[src/rtl/pipe_stage_hs.sv]
`default_nettype none
// ============================================================================
//  Module   : pipe_stage_hs
//  Brief    : Parametrised pipeline stage register with valid/ready handshake,
//             masked flush-to-bubble and an optional 2-entry skid buffer.
//  Revision : 1.0 - initial release
// ============================================================================
module pipe_stage_hs #(
  parameter int unsigned  W          = 64,
  parameter logic [W-1:0] RESET_VAL  = '0,
  parameter logic [W-1:0] FLUSH_MASK = '1,
  parameter int unsigned  SKID       = 1
) (
  input  logic         clk,
  input  logic         rst_n,
  input  logic         flush,
  input  logic         in_valid,
  output logic         in_ready,
  input  logic [W-1:0] in_data,
  output logic         out_valid,
  input  logic         out_ready,
  output logic [W-1:0] out_data,
  output logic [1:0]   occupancy
);

  typedef enum logic [1:0] {
    ST_EMPTY = 2'd0,
    ST_ONE   = 2'd1,
    ST_TWO   = 2'd2
  } state_t;

  localparam bit c_has_skid = (SKID != 0);

  state_t       state_q, state_d;
  logic [W-1:0] main_q, main_d;
  logic [W-1:0] skid_q, skid_d;
  // Held low through reset and for the release cycle so nothing is accepted
  // before the first clean clock edge.
  logic         live_q, live_d;

  logic         w_in_fire;

  // Skid variant decouples in_ready from out_ready; single-entry variant
  // lets a consume in the same cycle make room for a replacement.
  generate
    if (c_has_skid) begin : g_skid_ready
      assign in_ready = live_q & (state_q != ST_TWO) & ~flush;
    end else begin : g_pass_ready
      assign in_ready = live_q & ((state_q == ST_EMPTY) | out_ready) & ~flush;
    end
  endgenerate

  assign w_in_fire = in_valid & in_ready;
  assign out_valid = (state_q != ST_EMPTY);
  assign out_data  = main_q;

  // Occupancy reported straight from the state.
  always_comb begin
    occupancy = 2'd0;
    case (state_q)
      ST_ONE:  occupancy = 2'd1;
      ST_TWO:  occupancy = 2'd2;
      default: occupancy = 2'd0;
    endcase
  end

  // Next-state and payload update; flush overrides every handshake.
  always_comb begin
    state_d = state_q;
    main_d  = main_q;
    skid_d  = skid_q;
    live_d  = 1'b1;
    if (flush) begin
      state_d = ST_EMPTY;
      main_d  = (main_q & ~FLUSH_MASK) | (RESET_VAL & FLUSH_MASK);
      skid_d  = (skid_q & ~FLUSH_MASK) | (RESET_VAL & FLUSH_MASK);
    end else begin
      case (state_q)
        ST_EMPTY: begin
          if (w_in_fire) begin
            state_d = ST_ONE;
            main_d  = in_data;
          end
        end
        ST_ONE: begin
          if (w_in_fire && out_ready) begin
            main_d = in_data;
          end else if (w_in_fire && c_has_skid) begin
            // Downstream stalled: park the newcomer behind the main entry.
            state_d = ST_TWO;
            skid_d  = in_data;
          end else if (out_ready) begin
            state_d = ST_EMPTY;
          end
        end
        ST_TWO: begin
          if (out_ready) begin
            // Skid entry is younger, so it only moves up once main drains.
            state_d = ST_ONE;
            main_d  = skid_q;
          end
        end
        default: state_d = ST_EMPTY;
      endcase
    end
  end

  // State and payload registers with asynchronous reset.
  always_ff @(posedge clk or negedge rst_n) begin
    if (!rst_n) begin
      state_q <= ST_EMPTY;
      main_q  <= RESET_VAL;
      skid_q  <= RESET_VAL;
      live_q  <= 1'b0;
    end else begin
      state_q <= state_d;
      main_q  <= main_d;
      skid_q  <= skid_d;
      live_q  <= live_d;
    end
  end

endmodule
`default_nettype wire
[config.mk]
export PLATFORM = asap7
export DESIGN_NAME = pipe_stage_hs
export DESIGN_NICKNAME = d
export VERILOG_FILES = /design/src/rtl/pipe_stage_hs.sv
export SDC_FILE = /design/constraint.sdc
export NUM_CORES = 1
export LEC_CHECK = 0
export BUFFER_PORTS_ARGS = -buffer_cell BUFx2_ASAP7_75t_R
export CAP_MARGIN = 40
export CORE_ASPECT_RATIO = 1.2
export CORE_MARGIN = 2
export CORE_UTILIZATION = 59
export CORNER = TC
export CTS_BUF_LIST = BUFx8_ASAP7_75t_R
export DETAILED_ROUTE_END_ITERATION = 16
export PLACE_DENSITY_LB_ADDON = 0.15
export SKIP_CTS_REPAIR_TIMING = 1
export SYNTH_ARGS = -nofsm -noshare
export SYNTH_HDL_FRONTEND = slang
export SYNTH_SLANG_ARGS = --single-unit
[constraint.sdc]
# times in ps, capacitances in fF
create_clock -name clk -period 320 [get_ports clk]
set_input_delay 32 -clock clk [delete_from_list [all_inputs] [get_ports clk]]
set_output_delay 32 -clock clk [all_outputs]
set_load 1 [all_outputs]
==> results.sh, run 1 <==
export IMPL_cp_required_ps=288
export IMPL_min_path_type="in -> reg"
export IMPL_start_util_pct=60.9
export IMPL_swShare_pct=32.8
export IMPL_grt_max_degree=99
export IMPL_finalSetupViolCount=0
export IMPL_place_area_sq_um=119
export IMPL_std_cell_rows=53
export IMPL_antenna_left=0
export IMPL_clkPwrFrac_pct=45.2
export IMPL_regArea_sq_um=49.7
export IMPL_ys_ff_latch=131
export IMPL_dr_pass1_iters=4
export IMPL_syn_avg_cell_area_sq_um=0.155
export IMPL_cp_max_fo=31
export IMPL_crit_chain="INVx3, BUFx4, AND2x2, BUFx2"
export IMPL_clkSinkCount=131
export IMPL_vias=8045
export IMPL_track_usage_pct=9.49
export IMPL_cp_arrival_ps=279
export IMPL_synth_top_area_share_pct=47.1
export IMPL_wl_m2_um=750
export IMPL_path_buf_inv=3
export IMPL_drc=0
export IMPL_crit_type="reg -> out"
export IMPL_portBuffers=136
export IMPL_nFillCells=856
export IMPL_h_tree_depth=4
export IMPL_grt_pass1_vias=7190
export IMPL_multiInputGateArea_sq_um=45.6
export IMPL_die_y_um=18.6
export IMPL_final_cell_area_sq_um=128
export IMPL_ys_types=20
export IMPL_fmax_mhz=3220
export IMPL_cts_tree="built"
export IMPL_post_drt_via_cell_ratio=7.37
export IMPL_leakage_nw=93.3
export IMPL_slew_viol_final=0
export IMPL_tns_ps=0
export IMPL_netlist_area_sq_um=105
export IMPL_slowest_delay_ps=81
export IMPL_hold_violations=0
export IMPL_cts_root_buffer="BUFx8"
export IMPL_worstSetupEndpointType="output pin"
export IMPL_fin_nets=1042
export IMPL_m4_length_um=290
export IMPL_drive_gt1_share_pct=32.4
export IMPL_n_antenna_cell=0
export IMPL_yosys_area_top_type="DFFASRHQNx1"
export IMPL_grt_pass1_wl_mm=3.77
export IMPL_final_cell_mix="BUFx2 (202), OAI21x1 (193), TIEHIx1 (132)"
export IMPL_ys_top_cells_by_area="DFFASRHQNx1 (47%), OAI21x1 (21%), AO221x1 (9.0%)"
export IMPL_power_share_sequential_pct=36.9
export IMPL_slew_headroom_pct=46.3
export IMPL_ys_seq_area_share_pct=47.1
export IMPL_drv_cap=0
export IMPL_m3_length_mm=1.23
export IMPL_die_w_um=16.2
export IMPL_ir_drop_uv=2690
export IMPL_fin_total_pwr_uw=871
export IMPL_rsz0062_at_grt="false"
export IMPL_timing_hold_ws_ps=9.59
export IMPL_dieArea_sq_um=302
export IMPL_drt_total_wl_mm=2.39
export IMPL_power_density_mw_per_mm2=6790
export IMPL_path_clk_slew_ps=15
export IMPL_finalCriticalPeriod_ps=311
export IMPL_worst_path_max_delay_cell="DFFASRHQNx1"
export IMPL_final_common_cell="BUFx2"
export IMPL_worstSkewPairLatency_ps=65
export IMPL_dpl_hpwl_mm=1.60
export IMPL_wire_per_inst_um=2.18
export IMPL_status="finished clean"
export IMPL_syn2layout_area_growth_pct=21.8
export IMPL_p_sw_uw=285
export IMPL_startpoint_type="flip-flop"
export IMPL_cp_top_family="buffers and inverters"
export IMPL_yosys_warnings=1
export IMPL_num_io_pins=137
export IMPL_p_int_uw=585
export IMPL_gp_congestion=0.555
export IMPL_drt_iter0_drc=287
export IMPL_cts_buffer_depth=2
export IMPL_coreArea_sq_um=173
export IMPL_tightest_slew_ps=172
export IMPL_numCtsBuffers=17
export IMPL_final_period_utilization_pct=97.1
export IMPL_fin_skew_ps=6.13
export IMPL_grt_remaining_overflow=0
export IMPL_synthCells=679
export IMPL_p_comb_share_pct=17.9
==> cells in the mapped netlist <==
cell         number
OAI21x1         193
DFFASRHQNx1     131
INVx1            67
OR3x1            66
AO221x1          65
OA21x2           65
BUFx2            56
BUFx3            16
BUFx12f           5
AND2x2            2
BUFx6f            2
NAND2x1           2
NOR3x1            2
AOI21x1           1
INVx2             1
NOR2x1            1
OR2x2             1
OR4x1             1
OR5x1             1
TIEHIx1           1
==> flip-flops by register name (all words and copies together) (netlist names) <==
| register | flops |
|---|---|
| live_q | 1 |
| state_q | 2 |
| skid_q | 64 |
| out_data | 64 |
==> worst paths after layout <==
check                                              start                  endpoint  slack [ps]  cells after the start
worst min-delay path                          in_data[6]     skid_q[6]$_DFFE_PN0P_          10                      3
worst max register to register    state_q[0]$_DFFE_PN0P_    skid_q[57]$_DFFE_PN0P_          23                      4
worst max-delay path              state_q[0]$_DFFE_PN0P_              occupancy[0]           9                      4
worst min register to register  out_data[30]$_DFFE_PN0P_  out_data[30]$_DFFE_PN0P_          56                      1
min in group asynchronous                          rst_n    skid_q[22]$_DFFE_PN0P_          10                      4
max in group asynchronous                          rst_n  out_data[22]$_DFFE_PN0P_         221                      5
==> power groups by stage <==
| stage | sequential [mW] | combinational (mW) | clock, mW |
|---|---|---|---|
| 3_3_place_gp | 0.327 | 0.140 | 0 |
| 5_1_grt | 0.322 | 0.165 | 0.413 |
| 4_1_cts | 0.321 | 0.142 | 0.395 |
| 3_5_place_dp | 0.328 | 0.142 | 0 |
| 6_report | 0.321 | 0.156 | 0.393 |
| 2_1_floorplan | 0.326 | 0.0905 | 0 |
==> through the flow <==
stage          util [%]  cells  setup slack, ps
6_report           74.1   1092             9.16
5_1_grt            74.1   1092            0.972
4_1_cts            71.2   1024             9.80
3_5_place_dp       68.9    992             32.9
3_3_place_gp       68.9    992             41.5
2_1_floorplan         -    810             57.0
==> final cells by class <==
cell class,count,area share (%)
Clock buffer,20,2.73
Tap cell,106,2.41
Sequential cell,131,38.7
Inverter,68,2.35
Tie cell,132,4.50
Clock inverter,12,0.477
Multi-Input combinational cell,400,35.5
Timing Repair Buffer,223,13.3
==> tightest hold or removal path, cell delays in order <==
cell and delay [ps]:
BUFx2 15, BUFx2 19, OA21x2 23
==> cells by family after synthesis <==
group                  after synthesis  synth area share, %
AOI/OAI and AO/OA                  324                 36.8
buffers and inverters              147                 9.56
DFF                                131                 47.1
and+or+nand+nor                     76                 6.49
other                                1               0.0415
==> metal layers <==
layer	GRT usage, %	part of all wire, %
M6	0	0
M5	3.18	4.9
M2	20.0	31
M4	3.37	12
M7	0	0
M3	19.8	52
Note: power is estimated with default switching activity, not from simulation.
==> run 2: changes to the inputs <==
- PLACE_DENSITY: not set -> 0.84
- PLACE_DENSITY_LB_ADDON: 0.15 -> not set
==> run 2 against run 1 <==
Compared with the run above:
- sequential share of layout area is 0.12 points lower
- setup slack got worse by 3.8 ps
- die area unchanged
- routed wire length decreased by 2.0%
- clock power is 3% higher
- largest cell class unchanged
- highest routed layer unchanged
==> results.sh, run 2 (same netlist as run 1, synthesis figures left out) <==
export IMPL_std_cell_rows=53
export IMPL_finalCriticalPeriod_ps=315
export IMPL_n_antenna_cell=0
export IMPL_fmax_mhz=3180
export IMPL_worst_path_max_delay_cell="DFFASRHQNx1"
export IMPL_p_comb_share_pct=17.8
export IMPL_die_w_um=16.2
export IMPL_final_common_cell="BUFx2"
export IMPL_drive_gt1_share_pct=32.0
export IMPL_worstSetupEndpointType="flip-flop"
export IMPL_dpl_hpwl_mm=1.55
export IMPL_cts_buffer_depth=2
export IMPL_fin_total_pwr_uw=883
export IMPL_clkPwrFrac_pct=45.8
export IMPL_p_int_uw=596
export IMPL_min_path_type="in -> async"
export IMPL_timing_hold_ws_ps=4.28
export IMPL_grt_pass1_wl_mm=3.67
export IMPL_vias=7986
export IMPL_start_util_pct=60.9
export IMPL_power_density_mw_per_mm2=6860
export IMPL_m3_length_mm=1.21
export IMPL_grt_pass1_vias=7025
export IMPL_final_cell_mix="BUFx2 (199), OAI21x1 (193), TIEHIx1 (132)"
export IMPL_slowest_delay_ps=80
export IMPL_status="finished clean"
export IMPL_drt_iter0_drc=371
export IMPL_drc=0
export IMPL_syn2layout_area_growth_pct=22.2
export IMPL_wire_per_inst_um=2.15
export IMPL_instances_no_fill=1085
export IMPL_die_y_um=18.6
export IMPL_num_io_pins=137
export IMPL_wl_m2_um=738
export IMPL_ir_drop_uv=2970
export IMPL_finalSetupViolCount=0
export IMPL_fin_nets=1036
export IMPL_grt_max_degree=112
export IMPL_crit_chain="INVx3, BUFx10, OR3x1, AO221x1, OAI21x1"
export IMPL_power_share_sequential_pct=36.4
export IMPL_coreArea_sq_um=173
export IMPL_p_sw_uw=286
export IMPL_fin_util_pct=74.4
export IMPL_drt_total_wl_mm=2.34
export IMPL_gp_congestion=0.556
export IMPL_track_usage_pct=9.23
export IMPL_h_tree_depth=4
export IMPL_startpoint_type="flip-flop"
export IMPL_clkSinkCount=131
export IMPL_final_period_utilization_pct=98.3
export IMPL_worstSkewPairLatency_ps=62
export IMPL_hold_violations=0
export IMPL_path_clk_slew_ps=15
export IMPL_fin_skew_ps=4.19
export IMPL_cts_root_buffer="BUFx8"
export IMPL_drv_cap=0
export IMPL_tightest_slew_ps=214
export IMPL_dp_cells=989
export IMPL_dieArea_sq_um=302
export IMPL_slew_headroom_pct=33.2
export IMPL_dr_pass1_iters=4
export IMPL_m4_length_um=306
export IMPL_swShare_pct=32.4
export IMPL_rsz0062_at_grt="false"
export IMPL_portBuffers=136
export IMPL_cp_required_ps=360
export IMPL_grt_remaining_overflow=0
export IMPL_numCtsBuffers=17
export IMPL_crit_type="reg -> reg"
export IMPL_leakage_nw=94.7
export IMPL_cp_arrival_ps=355
export IMPL_cp_max_fo=91
export IMPL_antenna_left=0
export IMPL_slew_viol_final=0
export IMPL_tns_ps=0
export IMPL_cts_tree="built"
export IMPL_post_drt_via_cell_ratio=7.36
[run 2: cell types whose count changed in the layout (fill, tap and decap cells not counted), sizes merged]
cell | before | now
BUF | 243 | 238
INV | 80 | 78
[run 2: per-stage QoR]
stage,cell area (sq um),setup slack [ps]
finish,129,5.33
global route,129,5.15
CTS,124,0.271
detailed placement,120,28.6
global placement,119,36.5
floorplan,111,57.0
[run 2: final timing paths]
kind	start	to	slack, ps	cells past startpoint
setup / recovery	state_q[0]$_DFFE_PN0P_	out_data[53]$_DFFE_PN0P_	5	5
hold / removal	rst_n	skid_q[36]$_DFFE_PN0P_	4	2
setup reg to reg	state_q[0]$_DFFE_PN0P_	out_data[53]$_DFFE_PN0P_	5	5
hold reg to reg	out_data[33]$_DFFE_PN0P_	out_data[33]$_DFFE_PN0P_	56	1
max in group asynchronous	rst_n	out_data[34]$_DFFE_PN0P_	179	3
min in group clk	in_data[8]	skid_q[8]$_DFFE_PN0P_	11	3
[run 2: layout make-up]
cell class / count / area [sq um]
Tie cell: 132 / 5.77
Tap cell: 106 / 3.09
Sequential cell: 131 / 49.7
Timing Repair Buffer: 217 / 17.4
Clock buffer: 21 / 3.67
Multi-Input combinational cell: 400 / 45.6
Fill cell: 843 / 44.4
Inverter: 68 / 3.02
Clock inverter: 10 / 0.539
[run 2: critical path: cells and delay by family (launching register included)]
| family | cells | cell delay (ps) |
|---|---|---|
| buffers and inverters | 2 | 54 |
| flip-flops | 1 | 80 |
| AO/OA/AOI/OAI | 2 | 43 |
| AND/OR/NAND/NOR | 1 | 51 |
[run 2: power by group through the flow]
stage                     Clock (mW)  Combinational [mW]  Sequential [mW]
final                          0.405               0.157            0.321
after global routing           0.426               0.166            0.322
after CTS                      0.407               0.143            0.321
after detailed placement           0               0.143            0.328
after global placement             0               0.139            0.327
after floorplan                    0              0.0905            0.326
[run 2: routing by layer]
| metal | vias to the layer above | GRT usage (%) | part of all wire, % |
|---|---|---|---|
| M7 | - | 0 | 0 |
| M6 | 0 | 0 | 0 |
| M3 | 653 | 18.5 | 52 |
| M4 | 86 | 3.90 | 13 |
| M2 | 4377 | 20.0 | 32 |
| M5 | 0 | 2.79 | 3.7 |
| M1 | 2870 | - | - |
